<file path="config.mk">
export PLATFORM = ihp-sg13g2
export DESIGN_NAME = uart_rx
export DESIGN_NICKNAME = d
export VERILOG_FILES = /design/src/rtl/uart_pkg.sv /design/src/rtl/uart_baud_timer.sv /design/src/rtl/uart_rx.sv
export SDC_FILE = /design/constraint.sdc
export NUM_CORES = 1
export LEC_CHECK = 0
export BUFFER_PORTS_ARGS = -buffer_cell sg13g2_buf_2
export CAP_MARGIN = 40
export CORE_AREA = 30 30 181 109
export CTS_CLUSTER_DIAMETER = 80
export DETAILED_ROUTE_END_ITERATION = 6
export DIE_AREA = 0 0 211 139
export MAX_ROUTING_LAYER = Metal4
export PLACE_DENSITY_LB_ADDON = 0.3
export SETUP_SLACK_MARGIN = 0.2
export SYNTH_ARGS = -nofsm -noshare
export SYNTH_HDL_FRONTEND = slang
export SYNTH_HIERARCHICAL = 1
export SYNTH_SLANG_ARGS = --single-unit
</file>
<file path="constraint.sdc">
create_clock -name clk -period 1.9 [get_ports clk]
set_input_delay 0.285 -clock clk [delete_from_list [all_inputs] [get_ports clk]]
set_output_delay 0.285 -clock clk [all_outputs]
set_load 0.005 [all_outputs]
</file>
<file path="src/rtl/uart_pkg.sv">
`default_nettype none
// ============================================================================
// Module   : uart_pkg
// Brief    : Shared types and constants for the UART receive path.
// Revision : 1.0 - initial release
// ============================================================================
package uart_pkg;

  typedef enum logic [2:0] {
    IDLE   = 3'd0,
    START  = 3'd1,
    DATA   = 3'd2,
    PARITY = 3'd3,
    STOP   = 3'd4
  } rx_state_t;

  localparam int UART_DATA_BITS        = 8;
  localparam int UART_DEFAULT_BAUD_DIV = 5208;

endpackage
`default_nettype wire

</file>
<file path="src/rtl/uart_baud_timer.sv">
`default_nettype none
// ============================================================================
// Module   : uart_baud_timer
// Brief    : Bit-period counter producing mid-start and full-bit sample ticks.
// Revision : 1.0 - initial release
// ============================================================================
module uart_baud_timer
  import uart_pkg::*;
#(
  parameter int BAUD_DIV = UART_DEFAULT_BAUD_DIV
) (
  input  logic clk,
  input  logic rst,
  input  logic clear,
  output logic half_tick,
  output logic bit_tick
);

  localparam int HALF  = BAUD_DIV / 2;
  localparam int CNT_W = $clog2(BAUD_DIV);
  localparam logic [CNT_W-1:0] C_HALF_LAST = CNT_W'(HALF - 1);
  localparam logic [CNT_W-1:0] C_BIT_LAST  = CNT_W'(BAUD_DIV - 1);

  logic [CNT_W-1:0] r_cnt;

  // Wrapping at the bit tick keeps cnt within 0..BAUD_DIV-1 at all times.
  always_ff @(posedge clk or negedge rst) begin
    if (!rst) begin
      r_cnt <= '0;
    end else if (clear || bit_tick) begin
      r_cnt <= '0;
    end else begin
      r_cnt <= r_cnt + CNT_W'(1);
    end
  end

  assign half_tick = (r_cnt == C_HALF_LAST);
  assign bit_tick  = (r_cnt == C_BIT_LAST);

endmodule
`default_nettype wire

</file>
<file path="src/rtl/uart_rx.sv">
`default_nettype none
// ============================================================================
// Module   : uart_rx
// Brief    : 8N1 UART receive framer with mid-bit sampling and pulse outputs.
//            Optional parity checking is enabled with UART_RX_PARITY_EN.
// Revision : 1.0 - initial release
// ============================================================================
module uart_rx
  import uart_pkg::*;
#(
  parameter int BAUD_DIV = UART_DEFAULT_BAUD_DIV
`ifdef UART_RX_PARITY_EN
  , parameter bit PARITY_ODD = 1'b0
`endif
) (
  input  logic                      clk,
  input  logic                      rst,
  input  logic                      rx_in,
  output logic [UART_DATA_BITS-1:0] rx_data,
  output logic                      rx_valid,
  output logic                      frame_err,
  output logic                      busy
`ifdef UART_RX_PARITY_EN
  , output logic                    parity_err
`endif
);

  rx_state_t                 r_state;
  logic                      r_rx_q;
  logic [2:0]                r_bit_idx;
  logic [UART_DATA_BITS-1:0] r_shift;
  logic [UART_DATA_BITS-1:0] r_rx_data;
  logic                      r_rx_valid;
  logic                      r_frame_err;
  logic                      r_busy;
  logic                      w_clear;
  logic                      w_half_tick;
  logic                      w_bit_tick;
`ifdef UART_RX_PARITY_EN
  logic                      r_par_bad;
  logic                      r_parity_err;
  logic                      w_par_exp;

  assign w_par_exp  = (^r_shift) ^ PARITY_ODD;
  assign parity_err = r_parity_err;
`endif

  // Timer is held at zero while idle and restarts on a confirmed start bit.
  assign w_clear = (r_state == IDLE) || ((r_state == START) && w_half_tick);

  uart_baud_timer #(
    .BAUD_DIV (BAUD_DIV)
  ) u_baud_timer (
    .clk       (clk),
    .rst       (rst),
    .clear     (w_clear),
    .half_tick (w_half_tick),
    .bit_tick  (w_bit_tick)
  );

  always_ff @(posedge clk or negedge rst) begin
    if (!rst) begin
      r_state     <= IDLE;
      r_rx_q      <= 1'b1;
      r_bit_idx   <= 3'd0;
      r_shift     <= '0;
      r_rx_data   <= '0;
      r_rx_valid  <= 1'b0;
      r_frame_err <= 1'b0;
      r_busy      <= 1'b0;
`ifdef UART_RX_PARITY_EN
      r_par_bad    <= 1'b0;
      r_parity_err <= 1'b0;
`endif
    end else begin
      r_rx_q      <= rx_in;
      r_rx_valid  <= 1'b0;
      r_frame_err <= 1'b0;
`ifdef UART_RX_PARITY_EN
      r_parity_err <= 1'b0;
`endif
      case (r_state)
        IDLE: begin
          // Requires a high-to-low transition, so a held break never re-arms.
          if (r_rx_q && !rx_in) begin
            r_state <= START;
            r_busy  <= 1'b1;
          end
        end
        START: begin
          if (w_half_tick) begin
            if (!rx_in) begin
              r_state   <= DATA;
              r_bit_idx <= 3'd0;
            end else begin
              r_state <= IDLE;
              r_busy  <= 1'b0;
            end
          end
        end
        DATA: begin
          if (w_bit_tick) begin
            r_shift <= {rx_in, r_shift[UART_DATA_BITS-1:1]};
            if (r_bit_idx == 3'd7) begin
`ifdef UART_RX_PARITY_EN
              r_state <= PARITY;
`else
              r_state <= STOP;
`endif
            end else begin
              r_bit_idx <= r_bit_idx + 3'd1;
            end
          end
        end
`ifdef UART_RX_PARITY_EN
        PARITY: begin
          if (w_bit_tick) begin
            r_par_bad <= (rx_in != w_par_exp);
            r_state   <= STOP;
          end
        end
`endif
        STOP: begin
          if (w_bit_tick) begin
            if (rx_in) begin
`ifdef UART_RX_PARITY_EN
              if (r_par_bad) begin
                r_parity_err <= 1'b1;
              end else begin
                r_rx_data  <= r_shift;
                r_rx_valid <= 1'b1;
              end
`else
              r_rx_data  <= r_shift;
              r_rx_valid <= 1'b1;
`endif
            end else begin
              r_frame_err <= 1'b1;
            end
            r_state <= IDLE;
            r_busy  <= 1'b0;
          end
        end
        default: begin
          r_state <= IDLE;
          r_busy  <= 1'b0;
        end
      endcase
    end
  end

  assign rx_data   = r_rx_data;
  assign rx_valid  = r_rx_valid;
  assign frame_err = r_frame_err;
  assign busy      = r_busy;

endmodule
`default_nettype wire

</file>
==> summary.txt, run 1 <==
Timing
  • Number of max-fanout violations in the final report: 0
  • Clock Skew: 3.60 ps
  • Final critical path time including I/O delays and setup: between 1500 and 2000 ps
  • Transition at the pin with the smallest max-transition slack: roughly 240 ps
  • Least setup slack across all paths after layout: about 380 ps
  • Worst hold slack after final layout: between 300 and 400 ps
  • Setup TNS: 0 ps
  • Worst rel slew slack: about 91%
  • Timing-limited maximum frequency: around 0.66 GHz
  • Fin. Hold Viols: 0
  • Final worst path period share: approximately four fifths
  • Unrepaired setup endpoints after global routing: no
  • Setup violators final: 0
  • Count of pins over their slew limit: 0

Global route
  • Maximum number of pins on one net before global-route repair: 9
  • Total grt overflow: 0
  • Total routing resource utilization after global routing: around 3.6%
  • First-pass GRT wire length: between 8000 and 9000 um
  • Via count of the first global-routing pass: 1435
  • Antenna violations before repair: 0

Critical path
  • Standard cell with the maximum stage delay on the critical path: dfrbpq_1
  • Critical register-to-register path endpoint: rx_data[5]
  • Critical Path Source: u_baud_timer/r_cnt[3]
  • Origin of the critical flop-to-flop path: u_baud_timer/r_cnt[3]
  • Critical path's largest stage delay: 240 ps
  • Startpoint Class: register
  • Worst setup slack for register-to-register paths: 380 ps
  • Data required, critical path: 1960 ps
  • R2r worst-path depth: 6
  • Maximum fanout encountered on the critical timing path: 8
  • Arrival time worst endpoint: between 1500 and 2000 ps
  • Cell occurring most often along the worst timing path: nand4_1
  • Type of the setup path with the least slack: reg -> reg
  • Endpoint of the most critical setup path: rx_data[5]
  • Critical path cell sequence: nor3_1 -> nand4_1 -> nor2_2 -> nand4_1 -> buf_1 -> mux2_1
  • Sort of element at the end of the critical path: register

Min path
  • Worst hold path type: reg -> reg

Job
  • Max-capacitance violation count: 0

Cells and area
  • Final instance area: 3690 um2
  • Share of post-route cells with drive strength above 1: 14.0%
  • Number of antenna diodes: 0
  • Post-layout nets: about 200
  • Synthesis-to-finish area growth: 10.6%
  • Final non-filler cell total: 200
  • Final Util: approximately 32%

Placed design
  • Placer congestion estimate: between 0.5 and 0.6
  • Number of port buffers: 13
  • Instance count after placement with tap cells included: around 190
  • Placed cell area: approximately 3400 um2
  • Placed wire-length estimate after detailed placement: about 3900 um
  • Worst Setup Slack post-DPL: roughly 280 ps

Synth
  • Primary flip-flop cell chosen by synthesis mapping: dfrbpq_1
  • Number of storage elements in the synthesis netlist: 39
  • Yosys warnings: 4
  • Synthesized net count: 171
  • Average cell area after synthesis: roughly 20 um2
  • Area of the mapped netlist: between 3000 and 4000 um2
  • Number of standard cells after synthesis: ~170
  • Register area share after synthesis: 57.4%
  • Netlist cell types: 28

Detailed routing
  • Highest Signal Layer: Metal4
  • Drc violations: 0
  • Count of TritonRoute iterations in the first routing pass: 4
  • WL/cell: ~26 um
  • Via count: between 1000 and 1500
  • Routed Metal4 length: ~15 um
  • Routed vias/inst: roughly 6.3
  • Routed WL: roughly 5200 um
  • WL Metal2: about 2100 um
  • Metal3 Wirelength: between 3000 and 4000 um
  • DRT iter0 DRCs: 40
  • Antenna-violating nets left: 0

Clock tree
  • Clock latency on the worst-skew pair: roughly 170 ps
  • Clk sink count: 39
  • Hold buffers post-CTS: 0
  • Number of buffers between clock root and the deepest sink: 2
  • Total number of H-tree levels: 3
  • Clock Tree Root: buf_8
  • TritonCTS clock tree: built
  • Number of buffers inserted during clock tree synthesis: 9
  • Clock transition at the register clock pins on the worst setup and hold paths after CTS: approximately 30 ps

Floorplanning
  • Std-Cell Core Area: 11400 um2
  • Floorplan row count: 20
  • Die Width: about 210 um
  • Boundary pin count: 14
  • Floorplan die area: about 29000 um2
  • Taps Inserted: 0
  • Chip Height: between 100 and 150 um
  • Initial core utilization: around 30%

Run status
  • Result of the run: finished, final reports clean

Power and ir drop
  • Final total power: 1.96 mW
  • Highest ir drop seen on vdd: between 3 and 4 mV
  • Lkg Pwr: approximately 500 nW
  • Power per cell area: between 500 and 600 nW/um2
## state kept, by name, indices dropped and copies added, names as in the netlist
name / cells
busy: 1
frame_err: 1
r_bit_idx: 3
r_rx_q: 1
r_shift: 8
r_state: 3
rx_data: 8
rx_valid: 1
u_baud_timer/r_cnt: 13
## synthesized netlist by cell type, types with 5 or more instances
library cell,count,area [um2]
nor2_1,19,138
o21ai_1,8,72.6
nand3_1,5,45.4
nand4_1,5,54.4
nand2_1,6,43.5
dfrbpq_1,39,1910
xnor2_1,8,116
nor3_1,6,54.4
a21oi_1,5,45.4
nor4_1,7,76.2
inv_1,8,43.5
mux2_1,15,272
## critical path: cells and delay by family (launching register included)
| family | cells | cell delay (ps) |
|---|---|---|
| and+or+nand+nor | 4 | 740 |
| DFF | 1 | 240 |
| buffers and inverters | 1 | 230 |
| muxes | 1 | 180 |
## metal layers
layer	GRT usage, %	up-vias
Metal4	0	0
Metal5	-	-
Metal3	5.79	6
Metal2	4.51	574
Metal1	-	681
## where the power goes
group / total (mW) / switching, mW / internal [mW]
combinational: 0.123 / 0.0636 / 0.0590
sequential: 1.27 / 0.0741 / 1.20
clock: 0.565 / 0.216 / 0.349
## layout by cell type, fill, tap and decap left out, types with 3 or more instances in the layout
cell type  Yosys  routed
dfrbpq_1      39      39
nand2_1        6       6
nor3_1         6       6
buf_8          2       9
nor4_1         7       7
nand4_1        5       5
xor2_1         4       4
a21oi_1        5       5
o21ai_1        8       8
nor2b_1        3       3
buf_2          1      16
nor2_1        19      18
buf_1          0      12
nand3_1        5       5
inv_1          8       9
mux2_1        15      15
xnor2_1        8       8
a21o_1         4       4
nand2b_1       4       4
## kinds of logic after synthesis
family	after synthesis	synth area share, %
and+or+nand+nor	69	19.2
DFF	39	57.4
AOI/OAI and AO/OA	19	5.72
muxes	15	8.17
buffers and inverters	14	4.30
xor gates and xnor gates	12	5.23
## layout make-up
cell class | instances | area, um2
Clock buffer | 9 | 212
Multi-Input combinational cell | 115 | 1280
Timing Repair Buffer | 28 | 232
Clock inverter | 1 | 5.44
Fill cell | 735 | 7710
Inverter | 8 | 43.5
Sequential cell | 39 | 1910
## timing repair
action,CTS,global route
resized for setup,0,2
setup buffers,0,2
setup endpoints to repair,0,21
## worst min path at each step
stage	depth (start not counted)	startpoint	end	slack, ps
after CTS	2	rx_in	frame_err	300
final	2	r_shift[7]	r_shift[7]	300
after detailed placement	1	r_state[0]	r_state[2]	300
after global placement	2	r_shift[7]	r_shift[7]	300
after floorplan	2	r_shift[7]	r_shift[7]	270
after global routing	2	rx_in	frame_err	310
(Power assumes the default switching activity.)
==> run 2, diff against run 1 <==
ABC_AREA = 1   (was unset)
CORE_AREA = 30 30 180 109   (was 30 30 181 109)
DIE_AREA = 0 0 210 139   (was 0 0 211 139)
clock period = 1.5 ns   (was 1.9 ns; I/O delays follow)
==> summary.txt, run 2 <==
Run status
  • Result of the run: finished, final reports clean (unchanged)

Critical path
  • R2r worst-path depth: 8 (was 6)
  • Critical Path Source: u_baud_timer/r_cnt[0] (was u_baud_timer/r_cnt[3])
  • Data required, critical path: 1550 ps (was 1960 ps)
  • Critical register-to-register path endpoint: u_baud_timer/r_cnt[12] (was rx_data[5])
  • Sort of element at the end of the critical path: register (unchanged)
  • Worst setup slack for register-to-register paths: 210 ps (was 380 ps)
  • Origin of the critical flop-to-flop path: u_baud_timer/r_cnt[0] (was u_baud_timer/r_cnt[3])
  • Type of the setup path with the least slack: reg -> reg (unchanged)
  • Arrival time worst endpoint: 1350 ps (was 1570 ps)
  • Startpoint Class: register (unchanged)
  • Maximum fanout encountered on the critical timing path: 4 (was 8)

Timing
  • Least setup slack across all paths after layout: 207 ps (was 383 ps)
  • Setup TNS: 0 ps (unchanged)
  • Fin. Hold Viols: 0 (unchanged)
  • Transition at the pin with the smallest max-transition slack: 273 ps (was 236 ps)
  • Final critical path time including I/O delays and setup: 1290 ps (was 1520 ps)
  • Unrepaired setup endpoints after global routing: yes (was no)
  • Count of pins over their slew limit: 0 (unchanged)
  • Worst rel slew slack: 89.1% (was 90.6%)
  • Number of max-fanout violations in the final report: 0 (unchanged)
  • Timing-limited maximum frequency: 0.773 GHz (was 0.659 GHz)
  • Final worst path period share: 86.2% (was 79.9%)
  • Clock Skew: 3.12 ps (was 3.60 ps)
  • Setup violators final: 0 (unchanged)

Floorplanning
  • Taps Inserted: 0 (unchanged)
  • Floorplan die area: 29200 um2 (was 29300 um2)
  • Floorplan row count: 20 (unchanged)
  • Boundary pin count: 14 (unchanged)
  • Die Width: 210 um (was 211 um)
  • Chip Height: 139 um (unchanged)
  • Std-Cell Core Area: 11300 um2 (was 11400 um2)
  • Initial core utilization: 29.1% (was 29.2%)

Global route
  • First-pass GRT wire length: 8910 um (was 8580 um)
  • Maximum number of pins on one net before global-route repair: 9 (unchanged)
  • Antenna violations before repair: 0 (unchanged)
  • Via count of the first global-routing pass: 1563 (was 1435)
  • Total grt overflow: 0 (unchanged)
  • Total routing resource utilization after global routing: 3.84% (was 3.63%)

Power and ir drop
  • Comb power frac: 16.7% (was 6.3%)
  • Lkg Pwr: 481 nW (was 499 nW)
  • Proportion of power drawn by flip-flops and latches: 57.9% (was 64.9%)
  • Pint: 2.16 mW (was 1.61 mW)
  • Power per cell area: 737 nW/um2 (was 532 nW/um2)
  • Switching part of the total power: 23.2% (was 18.0%)
  • Share of total power in the clock network: 25.4% (was 28.8%)
  • Highest ir drop seen on vdd: 4.64 mV (was 3.20 mV)
  • Net Switching: 0.651 mW (was 0.353 mW)

Placed design
  • Placed wire-length estimate after detailed placement: 4290 um (was 3900 um)
  • Placer congestion estimate: 0.603 (was 0.591)
  • Worst Setup Slack post-DPL: 76.9 ps (was 284 ps)
  • Placed cell area: 3460 um2 (was 3450 um2)
  • Number of port buffers: 13 (unchanged)

Cells and area
  • Flip-flop count of the largest register, all copies and words added: 13 (unchanged)
  • Register containing the most flip-flops in the final layout: u_baud_timer/r_cnt (unchanged)
  • Share of post-route cells with drive strength above 1: 19.8% (was 14.0%)
  • Commonest non-fill, non-tap cells in the layout: 43 x nand2_1, 34 x dfrbpq_1, 28 x inv_1 (was 39 x dfrbpq_1, 18 x nor2_1, 16 x buf_2)
  • Final instance area: 3810 um2 (was 3690 um2)
  • Synthesis-to-finish area growth: 15.6% (was 10.6%)
  • Commonest non-fill, non-tap cell in the layout: nand2_1 (was dfrbpq_1)
  • Number of antenna diodes: 0 (unchanged)
  • Fillcell total: 759 (was 735)
  • Post-layout nets: 251 (was 204)

Clock tree
  • Clock latency on the worst-skew pair: 170 ps (about the same)
  • Clk sink count: 39 (unchanged)
  • Total number of H-tree levels: 3 (unchanged)
  • Clock Tree Root: buf_8 (unchanged)
  • Clock transition at the register clock pins on the worst setup and hold paths after CTS: 30 ps (about the same)
  • TritonCTS clock tree: built (unchanged)
  • Number of buffers inserted during clock tree synthesis: 9 (unchanged)
  • Number of buffers between clock root and the deepest sink: 2 (unchanged)

Synth
  • Number of storage elements in the synthesis netlist: 39 (unchanged)
  • Primary flip-flop cell chosen by synthesis mapping: dfrbpq_1 (unchanged)
  • Leading area contributor after synthesis: dfrbpq_1 (unchanged)
  • Cells taking the most area after synthesis: dfrbpq_1 58%, nand2_1 9.5%, nor2_1 5.7% (was dfrbpq_1 57%, mux2_1 8.2%, nor2_1 4.1%)
  • Register area share after synthesis: 58.0% (was 57.4%)
  • Commonest cells in the netlist: 43 x nand2_1, 39 x dfrbpq_1, 29 x inv_1 (was 39 x dfrbpq_1, 19 x nor2_1, 15 x mux2_1)
  • Netlist cell types: 21 (was 28)
  • Synthesized net count: 211 (was 171)
  • Yosys warnings: 4 (unchanged)
  • Number of standard cells after synthesis: 208 (was 168)
  • Average cell area after synthesis: 15.8 um2 (was 19.8 um2)
  • Area of the mapped netlist: 3290 um2 (was 3330 um2)
  • Cell with the most instances after synthesis: nand2_1 (was dfrbpq_1)
  • Top-area cell type share of the netlist area: 58.0% (was 57.4%)

Detailed routing
  • Metal3 Wirelength: 3500 um (was 3100 um)
  • Routed vias/inst: 5.88 (was 6.31)
  • Via count: 1453 (was 1261)
  • Routed Metal4 length: 74 um (was 15 um)
  • Antenna-violating nets left: 0 (unchanged)
  • WL Metal2: 2210 um (was 2120 um)
  • Routed WL: 5780 um (was 5240 um)
  • DRT iter0 DRCs: 19 (was 40)
  • Drc violations: 0 (unchanged)
  • WL/cell: 23.4 um (was 26.2 um)
  • Count of TritonRoute iterations in the first routing pass: 4 (unchanged)

Min path
  • Startpoint of the worst hold path: rx_in (was r_shift[7])
  • Hold path cells: 2 (unchanged)
  • Worst hold path type: in -> reg (was reg -> reg)
  • Worst Hold End: frame_err (was r_shift[7])

Job
  • Max-capacitance violation count: 0 (unchanged)
run 2: area by class of cell:
class,instances,area [um2],share of cell area [%]
Clock inverter,1,5.44,0.143
Sequential cell,39,1920,50.4
Multi-Input combinational cell,136,1230,32.3
Clock buffer,9,212,5.57
Inverter,30,172,4.53
Timing Repair Buffer,32,270,7.10
run 2: layer usage:
layer	track usage, %	part of all wire (%)
Metal2	4.73	38
Metal3	6.13	60
Metal4	0	1.3
Metal5	-	0
run 2: how the worst max path moves through the flow:
stage | depth (start not counted) | slack, ps | end
6_report | 8 | 210 | u_baud_timer/r_cnt[12]
4_1_cts | 8 | 190 | u_baud_timer/r_cnt[12]
5_1_grt | 9 | 150 | u_baud_timer/r_cnt[0]
2_1_floorplan | 6 | 220 | rx_data[1]
3_3_place_gp | 7 | 120 | u_baud_timer/r_cnt[12]
3_5_place_dp | 7 | 80 | u_baud_timer/r_cnt[12]
run 2: cells by family after synthesis:
family / after synthesis / synth area share [%]
compound gates: 17 / 4.68
simple gates: 117 / 30.2
flops: 39 / 58.0
buf+inv: 33 / 6.12
mux: 1 / 0.551
xor+xnor: 1 / 0.441
run 2: power groups by stage:
| stage | clock network [mW] | registers, mW | logic [mW] |
|---|---|---|---|
| after floorplan | 0 | 1.61 | 0.325 |
| after global placement | 0 | 1.63 | 0.456 |
| after detailed placement | 0 | 1.63 | 0.446 |
| after CTS | 0.730 | 1.62 | 0.460 |
| after global routing | 0.777 | 1.63 | 0.522 |
| final | 0.713 | 1.63 | 0.468 |
run 2: critical path, cell delays in order (launching register included):
cell	delay, ps
dfrbpq_2	200
nand3_1	180
nor3_2	150
nand4_1	120
buf_4	110
nor3_2	120
nand3_1	150
nand2b_2	50
nor2b_2	100
run 2: what timing repair did:
item,4_1_cts,5_1_grt
endpoints found under the setup margin,19,28
setup buffers,3,5
hold buffers,0,0
resized for setup,2,14
pin swaps,3,7
run 2: per-stage QoR:
stage / util [%] / hold WS, ps / std cells / total power [mW]
after global placement: 30.5 / 274 / 229 / 2.08
after floorplan: - / 260 / 208 / 1.93
final: 33.6 / 218 / 247 / 2.81
after global routing: 33.6 / 213 / 247 / 2.93
after detailed placement: 30.5 / 283 / 229 / 2.08
after CTS: 32.8 / 218 / 242 / 2.81
==> run 3, diff against run 2 <==
BUFFER_PORTS_ARGS = -buffer_cell sg13g2_buf_4   (was -buffer_cell sg13g2_buf_2)
==> summary.txt, run 3 (synthesized netlist as in run 2, its figures left out) <==
Timing
  • Worst rel slew slack: 89.3% (was 89.1%)
  • Final worst path period share: 86.1% (was 86.2%)
  • Final critical path time including I/O delays and setup: 1290 ps (about the same)
  • Unrepaired setup endpoints after global routing: yes (unchanged)
  • Transition at the pin with the smallest max-transition slack: 269 ps (was 273 ps)
  • Fin. Hold Viols: 0 (unchanged)
  • Count of pins over their slew limit: 0 (unchanged)
  • Timing-limited maximum frequency: 0.774 GHz (was 0.773 GHz)
  • Setup violators final: 0 (unchanged)
  • Setup TNS: 0 ps (unchanged)
  • Number of max-fanout violations in the final report: 0 (unchanged)
  • Clock Skew: 1.98 ps (was 3.12 ps)

Critical path
  • Maximum fanout encountered on the critical timing path: 4 (unchanged)
  • Arrival time worst endpoint: 1330 ps (was 1350 ps)
  • Sort of element at the end of the critical path: register (unchanged)
  • Startpoint Class: register (unchanged)
  • Data required, critical path: 1540 ps (was 1550 ps)
  • Type of the setup path with the least slack: reg -> reg (unchanged)

Clock tree
  • Clock latency on the worst-skew pair: 170 ps (about the same)
  • Clock Tree Root: buf_8 (unchanged)
  • Clk sink count: 39 (unchanged)
  • Number of buffers between clock root and the deepest sink: 2 (unchanged)
  • Hold buffers post-CTS: 0 (unchanged)
  • TritonCTS clock tree: built (unchanged)
  • Total number of H-tree levels: 3 (unchanged)
  • Number of buffers inserted during clock tree synthesis: 9 (unchanged)
  • Clock transition at the register clock pins on the worst setup and hold paths after CTS: 30 ps (about the same)

Cells and area
  • Post-layout nets: 261 (was 251)
  • Commonest non-fill, non-tap cell in the layout: nand2_1 (unchanged)
  • Register containing the most flip-flops in the final layout: u_baud_timer/r_cnt (unchanged)
  • Final non-filler cell total: 257 (was 247)
  • Commonest non-fill, non-tap cells in the layout: 37 x nand2_1, 33 x dfrbpq_1, 27 x inv_1 (was 43 x nand2_1, 34 x dfrbpq_1, 28 x inv_1)
  • Number of antenna diodes: 0 (unchanged)
  • Share of post-route cells with drive strength above 1: 26.1% (was 19.8%)
  • Synthesis-to-finish area growth: 22.1% (was 15.6%)
  • Flip-flop count of the largest register, all copies and words added: 13 (unchanged)
  • Final Util: 35.5% (was 33.6%)

Power and ir drop
  • Power per cell area: 706 nW/um2 (was 737 nW/um2)
  • Pint: 2.18 mW (was 2.16 mW)
  • Net Switching: 0.659 mW (was 0.651 mW)
  • Comb power frac: 18.0% (was 16.7%)
  • Share of total power in the clock network: 24.9% (was 25.4%)
  • Proportion of power drawn by flip-flops and latches: 57.1% (was 57.9%)
  • Final total power: 2.84 mW (was 2.81 mW)
  • Lkg Pwr: 476 nW (was 481 nW)
  • Highest ir drop seen on vdd: 6.08 mV (was 4.64 mV)
  • Switching part of the total power: 23.2% (about the same)

Detailed routing
  • WL/cell: 22.4 um (was 23.4 um)
  • Via count: 1487 (was 1453)
  • Routed vias/inst: 5.79 (was 5.88)
  • Count of TritonRoute iterations in the first routing pass: 4 (unchanged)
  • Routed WL: 5760 um (was 5780 um)
  • DRT iter0 DRCs: 49 (was 19)
  • Antenna-violating nets left: 0 (unchanged)
  • Drc violations: 0 (unchanged)

Global route
  • Total routing resource utilization after global routing: 3.65% (was 3.84%)
  • Antenna violations before repair: 0 (unchanged)
  • First-pass GRT wire length: 8690 um (was 8910 um)
  • Maximum number of pins on one net before global-route repair: 9 (unchanged)
  • Total grt overflow: 0 (unchanged)
  • Via count of the first global-routing pass: 1558 (was 1563)

Floorplanning
  • Floorplan die area: 29200 um2 (unchanged)
  • Die Width: 210 um (unchanged)
  • Std-Cell Core Area: 11300 um2 (unchanged)
  • Initial core utilization: 29.1% (unchanged)
  • Floorplan row count: 20 (unchanged)
  • Boundary pin count: 14 (unchanged)
  • Taps Inserted: 0 (unchanged)
  • Chip Height: 139 um (unchanged)

Run status
  • Result of the run: finished, final reports clean (unchanged)

Min path
  • Worst hold path type: in -> reg (unchanged)

Placed design
  • Number of port buffers: 13 (unchanged)
  • Placer congestion estimate: 0.603 (about the same)
  • Instance count after placement with tap cells included: 231 (was 229)
  • Placed wire-length estimate after detailed placement: 4150 um (was 4290 um)

Job
  • Max-capacitance violation count: 0 (unchanged)
## run 3: cell count changes in the layout (fill, tap and decap cells not counted), moves of 5 or more
cell     previous run  this run
nand2_2             3         9
buf_4               1        14
nand2_1            43        37
buf_2              17         8
buf_1              14        19
## run 3: path summary, 6_finish.rpt
path | endpoint | from | slack, ps | cells past startpoint
setup / recovery | u_baud_timer/r_cnt[10] | u_baud_timer/r_cnt[0] | 210 | 8
min in group asynchronous | u_baud_timer/r_cnt[4] | rst | 260 | 1
hold / removal | frame_err | rx_in | 210 | 2
max in group asynchronous | r_state[0] | rst | 950 | 2
hold reg to reg | u_baud_timer/r_cnt[0] | u_baud_timer/r_cnt[0] | 260 | 1
setup reg to reg | u_baud_timer/r_cnt[10] | u_baud_timer/r_cnt[0] | 210 | 8
## run 3: timing repair
item,4_1_cts,5_1_grt
hold endpoints to repair,0,0
pin swaps,2,16
setup buffers,5,11
endpoints found under the setup margin,13,29
gates resized for setup,3,32
## run 3: area by class of cell
| class | count | area, um2 |
|---|---|---|
| clock buffers | 9 | 212 |
| clock inverters | 1 | 5.44 |
| fillers | 737 | 7300 |
| inverters | 30 | 174 |
| multi-input cells | 136 | 1270 |
| flip-flops and latches | 39 | 1920 |
| repair buffers | 42 | 437 |
## run 3: metrics by stage
stage / setup slack [ps] / cell area (um2) / hold WS, ps
after floorplan: 224 / 3290 / 260
after global placement: 160 / 3550 / 273
after detailed placement: 99.0 / 3550 / 280
after CTS: 201 / 3810 / 206
after global routing: 119 / 4020 / 215
final: 209 / 4020 / 214
## run 3: metal layers
layer	GRT usage, %	vias up	routed length (um)
Metal1	-	801	-
Metal2	4.48	673	2410
Metal3	5.85	13	3300
Metal4	0	0	48
Metal5	-	-	0
## run 3: worst max-delay path: stages, from the launching register on
cell and delay (ps):
dfrbpq_2 190, nand3_1 150, nor3_2 160, nand4_1 190
nor3_2 170, buf_1 120, buf_1 80, nor2_1 30
nor3_1 70
## run 3: power by group through the flow
| stage | combinational (mW) | sequential, mW | clock, mW |
|---|---|---|---|
| floorplan | 0.325 | 1.61 | 0 |
| global placement | 0.459 | 1.62 | 0 |
| detailed placement | 0.453 | 1.63 | 0 |
| CTS | 0.468 | 1.61 | 0.728 |
| global route | 0.570 | 1.63 | 0.766 |
| finish | 0.511 | 1.62 | 0.707 |
